`src/rtl/mem_pkg.sv`:
```
// mem_pkg: opcode ranges, FSM states and opcode-class helpers shared by the memory stage.
package mem_pkg;
  localparam logic [4:0] OP_LW_LO = 5'd3;
  localparam logic [4:0] OP_LW_HI = 5'd5;
  localparam logic [4:0] OP_LH_LO = 5'd6;
  localparam logic [4:0] OP_LH_HI = 5'd8;
  localparam logic [4:0] OP_LB_LO = 5'd9;
  localparam logic [4:0] OP_LB_HI = 5'd11;
  typedef enum logic {S_NORM, S_SPLIT2} state_t;
  function automatic logic is_word(input logic [4:0] op);
    return op >= OP_LW_LO && op <= OP_LW_HI;
  endfunction
  function automatic logic is_half(input logic [4:0] op);
    return op >= OP_LH_LO && op <= OP_LH_HI;
  endfunction
  function automatic logic is_byte(input logic [4:0] op);
    return op >= OP_LB_LO && op <= OP_LB_HI;
  endfunction
endpackage

```
`src/rtl/mem_lane_gen.sv`:
```
// mem_lane_gen: store byte enables and lane-shifted write data for the first or second beat.
module mem_lane_gen
  import mem_pkg::*;
(
  input  logic [4:0]  i_opcode,
  input  logic [1:0]  i_off,
  input  logic        i_beat2,
  input  logic [31:0] i_data,
  output logic [3:0]  o_be,
  output logic [31:0] o_wdata
);
  logic [2:0] w_sh2;
  logic [3:0] w_be1, w_be2;
  assign w_sh2 = 3'd4 - {1'b0, i_off};
  // Beat 1 covers the lanes from off upward; beat 2 the lanes that spilled past the word.
  always_comb begin
    w_be1   = is_word(i_opcode) ? 4'hF << i_off : is_half(i_opcode) ? 4'h3 << i_off : 4'h1 << i_off;
    w_be2   = is_word(i_opcode) ? 4'hF >> w_sh2 : is_half(i_opcode) ? 4'h1 : 4'h0;
    o_be    = i_beat2 ? w_be2 : w_be1;
    o_wdata = i_beat2 ? i_data >> {w_sh2, 3'b000} : i_data << {i_off, 3'b000};
  end
endmodule

```
`src/rtl/mem_stage.sv`:
```
// mem_stage: issues data-memory requests, splits misaligned accesses into two beats, registers writeback fields.
module mem_stage
  import mem_pkg::*;
#(
  parameter int   ADDR_W     = 32,
  parameter logic BUBBLE_RST = 1'b1
) (
  input  logic              clk,
  input  logic              rst_n,
  input  logic              clk_en,
  input  logic              halt,
  input  logic              flush,
  input  logic              bubble_in,
  input  logic [4:0]        opcode_in,
  input  logic              is_load_in,
  input  logic              is_store_in,
  input  logic [4:0]        tgt_in_1,
  input  logic [4:0]        tgt_in_2,
  input  logic [ADDR_W-1:0] addr_in,
  input  logic [31:0]       store_data,
  input  logic [31:0]       alu_in_1,
  input  logic [31:0]       alu_in_2,
  input  logic [7:0]        exc_in,
  output logic              stall_out,
  output logic              mem_req,
  output logic              mem_we,
  output logic [ADDR_W-1:0] mem_addr,
  output logic [3:0]        mem_be,
  output logic [31:0]       mem_wdata,
  input  logic              mem_ready,
  output logic              bubble_out,
  output logic              is_load_out,
  output logic              is_store_out,
  output logic              is_misaligned_out,
  output logic [4:0]        opcode_out,
  output logic [4:0]        tgt_out_1,
  output logic [4:0]        tgt_out_2,
  output logic [ADDR_W-1:0] addr_out,
  output logic [31:0]       alu_out_1,
  output logic [31:0]       alu_out_2,
  output logic [7:0]        exc_out
);
  state_t r_state, w_next;
  logic r_bubble, r_ld, r_st, r_mis;
  logic [4:0] r_op, r_tgt1, r_tgt2;
  logic [ADDR_W-1:0] r_addr;
  logic [31:0] r_alu1, r_alu2;
  logic [7:0] r_exc;
  logic w_needed, w_split, w_beat2, w_adv;
  logic [1:0] w_off;
  logic [3:0] w_be;
  assign w_off   = addr_in[1:0];
  assign w_beat2 = r_state == S_SPLIT2;
  assign w_needed = !bubble_in && exc_in == 8'h0 && (is_load_in || is_store_in) && !flush;
  assign w_split = w_needed && ((is_word(opcode_in) && w_off != 2'd0) || (is_half(opcode_in) && w_off == 2'd3));
  assign w_adv = clk_en && !halt && (!mem_req || mem_ready);
  mem_lane_gen u_lane (
    .i_opcode(opcode_in),
    .i_off   (w_off),
    .i_beat2 (w_beat2),
    .i_data  (store_data),
    .o_be    (w_be),
    .o_wdata (mem_wdata)
  );
  // Reset gates the combinational handshake so an aborted split stops requesting at once.
  always_comb begin
    mem_req   = rst_n && w_needed && clk_en && !halt;
    mem_we    = mem_req && is_store_in;
    mem_addr  = {addr_in[ADDR_W-1:2], 2'b00} + {{(ADDR_W-3){1'b0}}, w_beat2, 2'b00};
    mem_be    = is_store_in ? w_be : 4'hF;
    stall_out = rst_n && (w_beat2 ? !w_adv : (w_split || (mem_req && !mem_ready)));
    w_next    = !w_adv ? r_state : (!flush && !w_beat2 && w_split) ? S_SPLIT2 : S_NORM;
  end
  always_ff @(posedge clk or negedge rst_n)
    if (!rst_n) r_state <= S_NORM;
    else r_state <= w_next;
  // Beat 1 of a split registers a bubble but keeps the byte address for the merge in writeback.
  always_ff @(posedge clk or negedge rst_n)
    if (!rst_n) begin
      r_bubble <= BUBBLE_RST;
      {r_ld, r_st, r_mis, r_op, r_tgt1, r_tgt2, r_addr, r_alu1, r_alu2, r_exc} <= '0;
    end else if (w_adv) begin
      if (flush || (!w_beat2 && w_split)) begin
        r_bubble <= 1'b1;
        r_mis    <= 1'b0;
        if (!flush) r_addr <= addr_in;
      end else begin
        r_bubble <= bubble_in;
        r_mis    <= w_beat2;
        r_ld     <= is_load_in;
        r_st     <= is_store_in;
        r_op     <= opcode_in;
        r_tgt1   <= tgt_in_1;
        r_tgt2   <= tgt_in_2;
        r_addr   <= addr_in;
        r_alu1   <= alu_in_1;
        r_alu2   <= alu_in_2;
        r_exc    <= exc_in;
      end
    end
  assign bubble_out        = r_bubble;
  assign is_load_out       = r_ld;
  assign is_store_out      = r_st;
  assign is_misaligned_out = r_mis;
  assign opcode_out        = r_op;
  assign tgt_out_1         = r_tgt1;
  assign tgt_out_2         = r_tgt2;
  assign addr_out          = r_addr;
  assign alu_out_1         = r_alu1;
  assign alu_out_2         = r_alu2;
  assign exc_out           = r_exc;
endmodule

```
`config.mk`:
```
export PLATFORM = ihp-sg13g2
export DESIGN_NAME = mem_stage
export DESIGN_NICKNAME = d
export VERILOG_FILES = /design/src/rtl/mem_pkg.sv /design/src/rtl/mem_lane_gen.sv /design/src/rtl/mem_stage.sv
export SDC_FILE = /design/constraint.sdc
export NUM_CORES = 1
export LEC_CHECK = 0
export ABC_CLOCK_PERIOD_IN_PS = 2300
export BUFFER_PORTS_ARGS = -buffer_cell sg13g2_buf_2
export CORE_MARGIN = 25
export CORE_UTILIZATION = 25
export CTS_CLUSTER_DIAMETER = 40
export CTS_CLUSTER_SIZE = 4
export DETAILED_ROUTE_END_ITERATION = 7
export HOLD_SLACK_MARGIN = 0.03
export PLACE_DENSITY_LB_ADDON = 0.25
export SYNTH_ARGS = -nofsm -noshare
export SYNTH_HDL_FRONTEND = slang
export SYNTH_HIERARCHICAL = 1
export SYNTH_SLANG_ARGS = --single-unit
export TNS_END_PERCENT = 50
```
`constraint.sdc`:
```
create_clock -name clk -period 2.3 [get_ports clk]
set_input_delay 0.345 -clock clk [delete_from_list [all_inputs] [get_ports clk]]
set_output_delay 0.345 -clock clk [all_outputs]
set_load 0.005 [all_outputs]
```
==> results summary, run 1 <==
The flow ran to the end, but the final reports show violations. The checks that failed: fanout limit. The number of max-fanout violations in the final report came out at 1. The maximum number of pins on one net before global-route repair is 17. The initial utilization of the core area, before any placement, comes to 25.3%. The clock slew seen by the registers of the worst setup and hold paths is 0.03 ns.

The finished layout holds a little under 1000 standard cells, fillers aside. The critical path class is flip-flop to primary output. The worst endpoint required time is 1.96 ns. The number of design rule violations left after detail routing is 0. The minimum setup slack after placement is 0.298 ns.

The most used flip-flop cell after synthesis is sg13g2_dfrbpq_1. The number of buffers added for setup after CTS came out at 0. The number of search-and-repair iterations in the first detailed-routing pass came out at 4. The number of top-level design ports is approximately 350. Walking the worst path, the cells encountered are nand4_1 > nor4_2 > buf_1 > and2_1 > and4_1 > xor2_1 > buf_2.

The die outline width came out at ~270 um. The leakage power is 2010 nW. Once detail routing completed, the nets flagged for antenna violations numbered 0. The cell area after synthesis is 11800 sq um. The sum of negative setup slack came out at 0 ns. During synthesis, Yosys emitted a total of 4 warnings. In this run, synthesis produced a sequential element count of 124. Of the synthesized area, sequential elements account for 51.6%. The maximum ir drop on the vdd rail came out at 0.00437 V. On the final layout, the worst clock skew is 0.00350 ns. Along the worst path, the maximum fanout reaches 5. The number of tap instances is 0. In the finished design, the share of the clock period the worst path needs comes to roughly nine tenths. The clock sink count came out at 124. Power comes to 7.38 mW.

The transition time at the pin with the least slew margin came out at about 0.26 ns. The relative slew slack is 89.8%. Yosys instantiated no cell more often than sg13g2_mux2_1. STA classifies the critical path startpoint as a flip-flop.

STA puts the critical path data arrival time at 1.76 ns. The number of global-route vias before repair came out at 6297. The path class of the tightest hold or removal check is input port to flip-flop. In the post-synthesis netlist, the biggest area contributors are sg13g2_dfrbpq_1, sg13g2_mux2_1, sg13g2_buf_8. The number of placed instances, taps included came out at 936. The final max-slew violation count came out at 0. The count of endpoints failing setup in the final report is 0. The number of port buffers came out at 351.

Setup repair after global routing could not meet its margin everywhere. The full die area came out at 71300 sq um. Static timing analysis puts the maximum clock frequency at 0.474 GHz. The Metal2 wire length is 18800 um. The clock period minus final worst setup slack is 2.11 ns.

The slowest stage of the critical path is the sg13g2_nor4_2 cell. The area share of the largest cell type after synthesis is 51.6%. The Metal4 wire length is 345 um. The highest cell delay on the worst timing path came out at 0.27 ns. The area overhead of the layout relative to synthesis is 38.5%. The synthesized area per cell is 21.0 sq um. The routed length on Metal3 is 17100 um. The total of max-cap violations came out at 0. The aggregate routed wire length came out at 36300 um. The first global-routing pass estimated 50500 um of wire.

The initialized floorplan defines 57 standard-cell rows. The initial antenna violation count is 0. The largest total area in the synthesized netlist belongs to sg13g2_dfrbpq_1. The cell family contributing the most delay on the critical path is simple AND/OR/NAND/NOR gates.

The worst-case clock buffer depth is 3. The number of buffers and inverters on the critical path came out at 2. The sum of overflow across all layers after global routing is 0. Dividing total power by cell area gives a power density of ~450 nW/um^2. The synthesized instance count is 560.

The category of the worst setup path capture point is a primary output. Of the cells placed in the final design, the portion with a size suffix greater than 1 is about 43%. Ranked by instance count, the synthesized netlist is headed by sg13g2_mux2_1, sg13g2_dfrbpq_1, sg13g2_o21ai_1.

The count of distinct cell types in the synthesized netlist came out at 36. TritonCTS built the clock tree. The die boundary height is 267 um. The post-route worst hold slack came out at between 0.15 and 0.2 ns.

CTS built an H-tree with a depth of 5. Global routing used ~6.5% of the available tracks across all layers. The final weighted congestion in routability-driven placement is approximately 0.59. The via density per instance came out at ~5.7. The via count is 5594. The number of antenna diodes is 0.

The clock insertion delay at the later pin of the skew report is 0.36 ns. The total count of hold-check failures in the final report came out at 0. The cell sitting at the root of the clock tree is a sg13g2_buf_8. The placeable core region came out at 46600 sq um. The post-DP HPWL came out at roughly 31000 um. The average wire per cell in the routed design came out at 36.7 um. The final worst slack came out at 0.191 ns. The net total in the final layout came out at 1147. The total clock buffers created by CTS came out at 49. The initial detailed-routing violation count is 226.
## power by group
group / internal (mW) / total, mW / switching (mW)
registers: 3.39 / 3.51 / 0.128
logic: 0.563 / 0.978 / 0.415
clock network: 2.06 / 2.88 / 0.821
total: 6.01 / 7.38 / 1.36
## registers in the layout (all words and copies together) (netlist names)
register,cells
addr_out,32
alu_out_1,32
alu_out_2,32
bubble_out,1
exc_out,8
is_load_out,1
is_misaligned_out,1
is_store_out,1
opcode_out,5
r_state,1
tgt_out_1,5
tgt_out_2,5
## metal layers
metal | share of wire, % | global-route usage (%) | vias to the layer above
Metal1 | - | - | 2906
Metal2 | 52 | 15.0 | 2634
Metal3 | 47 | 11.2 | 54
Metal4 | 0.95 | 0.0298 | 0
Metal5 | 0 | 0 | -
## cell usage in the layout (no fill, tap or decap), types with 9 or more instances in the layout
master / count
sg13g2_nand4_1: 9
sg13g2_nor2_1: 13
sg13g2_a21oi_1: 21
sg13g2_nand2b_1: 27
sg13g2_o21ai_1: 35
sg13g2_buf_16: 16
sg13g2_nor2b_1: 19
sg13g2_mux2_1: 127
sg13g2_xnor2_1: 23
sg13g2_nand3_1: 10
sg13g2_and2_1: 16
sg13g2_buf_2: 361
sg13g2_inv_1: 9
sg13g2_buf_8: 33
sg13g2_nand2_1: 25
sg13g2_a21oi_2: 9
sg13g2_buf_1: 58
sg13g2_dfrbpq_1: 124
sg13g2_a22oi_1: 9
## repair_timing
item                       in CTS  in global routing
hold buffers                    0                  0
resized for setup               0                  1
setup endpoints to repair       0                  5
hold endpoints to repair        0                  0
## stage by stage
step	utilization (%)	instance area [sq um]
finish	35.0	16300
global route	35.0	16300
CTS	35.0	16300
detailed placement	31.7	14800
global placement	31.7	14800
floorplan	-	11800
## final cells by class
cell class	instances	area, sq um
clock buffers	49	1500
tie cells	2	14.5
multi-input cells	386	4980
clock inverters	4	21.8
flip-flops and latches	124	6070
fillers	3045	30300
repair buffers	419	3700
inverters	5	27.2
## final timing paths
check                                  start                 to  slack, ns  depth (start not counted)
min in group asynchronous              rst_n        addr_out[9]       0.25                          1
setup / recovery                     r_state       mem_addr[22]       0.19                          7
hold / removal                  alu_in_2[25]      alu_out_2[25]       0.17                          2
setup reg to reg                     r_state      alu_out_2[18]       0.77                          8
hold reg to reg            is_misaligned_out  is_misaligned_out       0.29                          2
max in group asynchronous              rst_n       tgt_out_1[0]       1.05                          5
## cell families (layout without fill, tap and decap cells)
| group | count (synthesis) | after routing | synth area share [%] |
|---|---|---|---|
| mux | 128 | 128 | 19.7 |
| xor+xnor | 30 | 30 | 3.70 |
| simple gates | 150 | 150 | 12.1 |
| compound gates | 78 | 78 | 6.71 |
| flops | 124 | 124 | 51.6 |
| buf+inv | 49 | 477 | 6.13 |
| other cells | 1 | 2 | 0.0616 |
Power figures use the tool's default switching activity.
==> run 2: changes to the inputs <==
--- a/config.mk
+++ b/config.mk
@@ -7,6 +7,8 @@
 export LEC_CHECK = 0
 export ABC_CLOCK_PERIOD_IN_PS = 2300
 export BUFFER_PORTS_ARGS = -buffer_cell sg13g2_buf_2
+export CELL_PAD_IN_SITES_DETAIL_PLACEMENT = 1
+export CELL_PAD_IN_SITES_GLOBAL_PLACEMENT = 2
 export CORE_MARGIN = 25
 export CORE_UTILIZATION = 25
 export CTS_CLUSTER_DIAMETER = 40
==> results summary, run 2 (same netlist as run 1, synthesis figures left out) <==
The final weighted congestion in routability-driven placement came out at 0.611 (+4.0%). The final max-slew violation count is 0 (unchanged). The number of buffers added for setup after CTS came to 0 (unchanged). The sort of element at the start of the critical path is a flip-flop.

The global router's overall resource usage was 7.13% (+0.67 points). The number of search-and-repair iterations in the first detailed-routing pass is 4 (unchanged). The aggregate routed wire length is 39700 um (+9.6%). The total of fill cells in the finished design is 3259 (+7.0%). The effective utilization at floorplan is 25.3% (unchanged).

The worst-case clock buffer depth came out at 3 (unchanged). The kind of path behind the tightest hold check is input port to flip-flop. The worst register-to-register path begins at r_state. The total of max-cap violations is 0 (unchanged). The leakage power is 1940 nW (-3.2%). The die outline width is 267 um (unchanged). The clock insertion delay at the later pin of the skew report came out at 0.37 ns (about the same). The number of antenna diodes is 0 (unchanged). The startpoint identified for the worst hold timing path is tgt_in_1[4]. The number of port buffers was 351 (unchanged). The clock slew seen by the registers of the worst setup and hold paths is 0.03 ns (about the same).

The total count of hold-check failures in the final report is 0 (unchanged). The sum of overflow across all layers after global routing came out at 0 (unchanged). The worst flop-to-flop path endpoint is tgt_out_2[3]. The initial detailed-routing violation count came to 206 (-8.8%). The maximum number of pins on one net before global-route repair came out at 17 (unchanged). The path with the worst hold slack has its endpoint at tgt_out_1[4]. The die boundary height is 267 um (unchanged).

The setup path with the least slack is of type flip-flop to primary output. The initial antenna violation count is 0 (unchanged). The number of max-fanout violations in the final report came to 1 (unchanged).

The post-DP HPWL came out at 33800 um (+9.3%). The number of nets with antenna violations after detailed routing is 0 (unchanged). The number of top-level design ports came out at 354 (unchanged).

The power density relative to cell area is 455 nW/um^2 (+0.71%). The highest fanout seen on the critical path came out at 7 (+2). The via count came out at 5642 (+0.86%).

The worst clock skew is 0.0149 ns (+0.0114 ns). The full die area came out at 71300 sq um (unchanged). The number of rows in the core area came out at 57 (unchanged).

The transition time at the pin with the least slew margin came to 0.292 ns (+0.0372 ns). The number of buffers added to fix hold violations after cts is 0 (unchanged). The average wire per cell in the routed design is 40.3 um (+10%). The count of cells resized by post-cts repair is 0 (unchanged). The count of endpoints failing setup in the final report came out at 0 (unchanged). The total clock buffers created by CTS came to 49 (unchanged). Compared with the post-synthesis result, the final layout area differs by 38.3%. The worst endpoint data arrival time is 1.77 ns (about the same). The maximum ir drop on the vdd rail came out at 0.00580 V (+33%). Setup repair after global routing left no endpoint under its margin. The standard cell with the maximum stage delay on the critical path is sg13g2_dfrbpq_1. The most common library cell in the layout ignoring fill and taps is sg13g2_buf_2. The highest cell delay on the worst timing path was 0.26 ns (about the same).

The cell count of the worst reg-to-reg path is 7 (-1). The placeable core region came out at 46600 sq um (unchanged). The post-layout utilization of the core is 34.9% (-0.043 points). The checks that failed: fanout limit. In this run the clock root is driven by a sg13g2_buf_8. The via density per instance came out at 5.72 (+1.2%). The post-route worst hold slack came to 0.167 ns (-0.00573 ns). The register-to-register setup slack is 0.61 ns (-0.16 ns). The fraction of final layout cells sized beyond drive strength 1 came out at 42.5% (-0.58 points).

TritonCTS built the clock tree. The clock sink count is 124 (unchanged). The highest attainable clock frequency came out at 0.474 GHz (about the same). The category of the worst setup path capture point is a primary output. The portion of the clock cycle consumed by the worst path in the final layout is 91.7% (about the same). The worst hold path cell count came out at 2 (unchanged). The global-route wire length before repair was 55400 um (+9.7%). The worst endpoint required time came out at 1.96 ns (about the same). The number of tap instances came out at 0 (unchanged). The number of levels the H-tree was split into is 5 (unchanged). The number of design rule violations left after detail routing came out at 0 (unchanged). The run finished, with violations left.

The sum of negative setup slack is 0 ns (unchanged). The number of global-route vias before repair came to 6467 (+2.7%). The clock period minus final worst setup slack is 2.11 ns (+0.000851 ns).

The relative slew slack came out at 88.3% (-1.5 points). The signal on the critical path passes through nand4_1 > nor4_2 > buf_1 > and2_1 > and4_1 > xor2_1 > buf_2. The net total in the final layout came to 1144 (-0.26%). The library cells used most frequently in the layout, excluding fill and tap cells, are sg13g2_buf_2, sg13g2_mux2_1, sg13g2_dfrbpq_1.
==> run 2: cell count changes in the layout (fill, tap and decap cells not counted) <==
cell	previous run	this run
sg13g2_buf_1	58	62
sg13g2_buf_2	361	353
sg13g2_buf_8	33	34
==> run 2: worst max-delay path, delay by kind of cell, from the launching register on <==
kind	cells	cell delay [ns]
simple gates	4	0.80
flops	1	0.26
buf+inv	2	0.25
xor+xnor	1	0.10
==> run 2: worst max-delay path by stage <==
stage	startpoint	endpoint	slack (ns)	cells after the start
after CTS	r_state	mem_addr[22]	0.10	7
after detailed placement	exc_in[0]	tgt_out_1[3]	0.19	8
after global routing	r_state	mem_addr[22]	0.02	7
after global placement	exc_in[0]	tgt_out_2[2]	0.22	8
after floorplan	addr_in[2]	mem_addr[26]	0.60	7
final	r_state	mem_addr[22]	0.19	7
==> run 2: through the flow <==
stage          power (mW)  setup slack (ns)  cells  area, sq um
6_report             7.42             0.190    986        16300
5_1_grt              7.72            0.0183    986        16300
4_1_cts              7.50             0.100    986        16300
3_5_place_dp         4.56             0.190    933        14800
3_3_place_gp         4.56             0.215    933        14800
2_1_floorplan        3.89             0.597    561        11800
==> run 2: report_power, final <==
group,switching [mW],internal [mW]
registers,0.133,3.39
clock network,0.839,2.06
logic,0.434,0.563
==> run 2: layout make-up <==
| cell class | instances | area, sq um | area share [%] |
|---|---|---|---|
| Clock buffer | 49 | 1500 | 9.23 |
| Clock inverter | 4 | 21.8 | 0.134 |
| Inverter | 5 | 27.2 | 0.167 |
| Multi-Input combinational cell | 386 | 4980 | 30.5 |
| Sequential cell | 124 | 6070 | 37.3 |
| Tie cell | 2 | 14.5 | 0.0891 |
| Timing Repair Buffer | 416 | 3680 | 22.6 |
==> run 2: routing by layer <==
| layer | global-route usage, % | share of wire, % | routed length [um] | vias to the layer above |
|---|---|---|---|---|
| Metal3 | 12.9 | 50 | 19800 | 9 |
| Metal2 | 15.9 | 50 | 19900 | 2732 |
| Metal4 | 0 | 0.19 | 74 | 0 |
| Metal5 | 0 | 0 | 0 | - |
| Metal1 | - | - | - | 2901 |
==> run 3: changes to the inputs <==
--- a/config.mk
+++ b/config.mk
@@ -10,7 +10,7 @@
 export CELL_PAD_IN_SITES_DETAIL_PLACEMENT = 1
 export CELL_PAD_IN_SITES_GLOBAL_PLACEMENT = 2
 export CORE_MARGIN = 25
-export CORE_UTILIZATION = 25
+export CORE_UTILIZATION = 33
 export CTS_CLUSTER_DIAMETER = 40
 export CTS_CLUSTER_SIZE = 4
 export DETAILED_ROUTE_END_ITERATION = 7
@@ -18,6 +18,5 @@
 export PLACE_DENSITY_LB_ADDON = 0.25
 export SYNTH_ARGS = -nofsm -noshare
 export SYNTH_HDL_FRONTEND = slang
-export SYNTH_HIERARCHICAL = 1
 export SYNTH_SLANG_ARGS = --single-unit
 export TNS_END_PERCENT = 50
==> results summary, run 3 <==
The final worst slack is 0.160 ns (-0.0302 ns). The final weighted congestion in routability-driven placement came out at 0.622 (+1.8%). The highest attainable clock frequency is 0.467 GHz (-1.4%).

The total of max-cap violations is 0 (unchanged). The clock sink count is 124 (unchanged). The portion of the clock cycle consumed by the worst path in the final layout came out at 93.1% (+1.3 points). By count the netlist is led by sg13g2_mux2_1, sg13g2_dfrbpq_1, sg13g2_nand2_1.

The run finished, with violations left. The total of fill cells in the finished design came out at 2240 (-31%). The post-layout utilization of the core is 48.1% (+13 points). The full die area is 55600 sq um (-22%). The total count of hold-check failures in the final report came out at 0 (unchanged). The synthesized design spends more area on one cell type than any other, namely sg13g2_dfrbpq_1. The sort of element at the start of the critical path is a flip-flop. The transition time at the pin with the least slew margin is 0.446 ns (+0.153 ns).

The number of storage elements in the synthesis netlist came out at 124 (unchanged). The sum of overflow across all layers after global routing is 0 (unchanged). The library cell used most frequently in the layout, excluding fill and tap cells, is sg13g2_buf_2. The worst clock skew is 0.00283 ns (-0.0121 ns). The placeable core region is 33600 sq um (-28%). The number of top-level design ports came out at 354 (unchanged). The via density per instance is 5.81 (+1.5%).

The critical path is of the flip-flop to primary output type. The count of synthesis-stage warnings from yosys came out at 1 (-3). The number of max-fanout violations in the final report came to 1 (unchanged). The die outline width is 236 um (-12%).

The number of antenna diodes is 0 (unchanged). After synthesis, the cell types taking the most area are sg13g2_dfrbpq_1, sg13g2_mux2_1, sg13g2_xnor2_1. The worst endpoint data arrival time is 1.80 ns (+0.03 ns). The count of distinct cell types in the synthesized netlist is 30 (-17%). Among all flip-flop cells after synthesis, the most frequent one is sg13g2_dfrbpq_1. The final max-slew violation count was 0 (unchanged). The via count came out at 5664 (+0.39%).

The clock insertion delay at the later pin of the skew report came out at 0.36 ns (about the same). The worst-case clock buffer depth is 3 (unchanged). The maximum number of pins on one net before global-route repair is 17 (unchanged). The maximum ir drop on the vdd rail is 0.00968 V (+67%). The initial detailed-routing violation count is 282 (+37%). The aggregate routed wire length was 38000 um (-4.4%).

The number of placed instances, taps included came out at 920 (-1.4%). In this run the clock root is driven by a sg13g2_buf_8. The worst endpoint required time is 1.96 ns (about the same). The number of nets with antenna violations after detailed routing is 0 (unchanged). The category of the worst setup path capture point is a primary output. The highest fanout seen on the critical path came out at 5 (-2). The relative slew slack is 82.2% (-6.1 points). The post-route worst hold slack was 0.169 ns (+0.00215 ns). The number of levels the H-tree was split into came out at 5 (unchanged). The leakage power came out at 1130 nW (-42%). The area share of the largest cell type after synthesis came out at 53.3% (+1.7 points). sg13g2_mux2_1 is the most common cell in the netlist.

The final total power is 7.40 mW (-0.20%). The area overhead of the layout relative to synthesis came out at 41.9%. The synthesized instance count is 546 (-2.5%).

In the layout the commonest cells are sg13g2_buf_2, sg13g2_mux2_1, sg13g2_dfrbpq_1. The worst hold path belongs to the class input port to flip-flop. The number of rows in the core area is 48 (-16%).

The average wire per cell in the routed design was 39.0 um (-3.4%). The number of global-route vias before repair is 6390 (-1.2%). The fraction of final layout cells sized beyond drive strength 1 came out at 42.6% (+0.069 points). The total clock buffers created by CTS came out at 49 (unchanged). The synthesized area per cell is 20.9 sq um (-0.75%).

The net total in the final layout is 1133 (-0.96%). The number of search-and-repair iterations in the first detailed-routing pass was 4 (unchanged). Setup repair after global routing left no endpoint under its margin.

The instance area at placement came to 14600 sq um (-1.0%). The sum of negative setup slack came out at 0 ns (unchanged). The effective utilization at floorplan came out at 33.9% (+8.7 points). The minimum setup slack after placement came out at 0.133 ns (-0.0569 ns). The power density relative to cell area is 458 nW/um^2 (+0.56%). The global-route wire length before repair came to 52600 um (-5.0%).

The clock slew seen by the registers of the worst setup and hold paths is 0.02 ns (about the same). The clock period minus final worst setup slack is 2.14 ns (+0.0302 ns). The final non-filler cell total is 975 (-1.1%). The global router's overall resource usage is 8.66% (+1.5 points). The clock tree from TritonCTS is done. The number of design rule violations left after detail routing came out at 0 (unchanged). The cell area after layout came out at 16200 sq um (-0.76%). The number of buffers added to fix hold violations after cts came out at 0 (unchanged). The initial antenna violation count came to 0 (unchanged). The portion of the post-synthesis area used by sequential elements is 53.3% (+1.7 points). The number of port buffers is 351 (unchanged). The count of endpoints failing setup in the final report came out at 0 (unchanged). The post-DP HPWL is 31900 um (-5.4%). The number of tap instances came out at 0 (unchanged). The cell area after synthesis came out at 11400 sq um (-3.2%). The checks that failed: fanout limit. The die boundary height is 236 um (-12%).
run 3: path summary, 6_finish.rpt:
| path | startpoint | to | slack [ns] | cells past startpoint |
|---|---|---|---|---|
| max in group asynchronous | rst_n | alu_out_1[0] | 0.88 | 6 |
| max reg2reg | r_state | alu_out_1[20] | 0.29 | 9 |
| max | r_state | mem_addr[20] | 0.16 | 7 |
| min in group asynchronous | rst_n | addr_out[4] | 0.40 | 2 |
| min reg2reg | is_misaligned_out | is_misaligned_out | 0.29 | 2 |
| min | tgt_in_2[3] | tgt_out_2[3] | 0.17 | 2 |
run 3: report_power, final:
part	internal [mW]	switching, mW
Combinational	0.561	0.434
Clock	2.06	0.825
Sequential	3.39	0.134
run 3: worst max-delay path, stage by stage (launching register included):
cell             delay (ns)
sg13g2_dfrbpq_1        0.25
sg13g2_and4_2          0.23
sg13g2_nand3_1         0.16
sg13g2_buf_1           0.11
sg13g2_nor3_1          0.27
sg13g2_nand4_1         0.20
sg13g2_xnor2_1         0.12
sg13g2_buf_2           0.09
run 3: metal layers:
layer   wire (um)  vias up  global-route usage (%)
Metal1          -     2872                       -
Metal2      20000     2742                    20.8
Metal3      17500       50                    14.3
Metal4        428        0                   0.189
Metal5          0        -                       0
run 3: cell families (layout without fill, tap and decap cells):
kind of cell              after synthesis  count (layout)  synth area share, %
muxes                                 138             138                 22.0
AOI/OAI and AO/OA                      73              73                 6.28
DFF                                   124             124                 53.3
buffers and inverters                  56             484                 4.71
other                                   1               2               0.0637
and+or+nand+nor                       124             124                 9.85
xor gates and xnor gates               30              30                 3.82
run 3: repair_timing:
item / in CTS / in global routing
setup endpoints to repair: 0 / 10
resized for setup: 0 / 5
setup buffers: 0 / 2
run 3: cell type report:
cell class / count / area [sq um] / area share [%]
flip-flops and latches: 124 / 6070 / 37.6
multi-input cells: 365 / 4790 / 29.6
repair buffers: 412 / 3660 / 22.6
clock buffers: 49 / 1500 / 9.30
inverters: 19 / 103 / 0.640
clock inverters: 4 / 21.8 / 0.135
tie cells: 2 / 14.5 / 0.0898
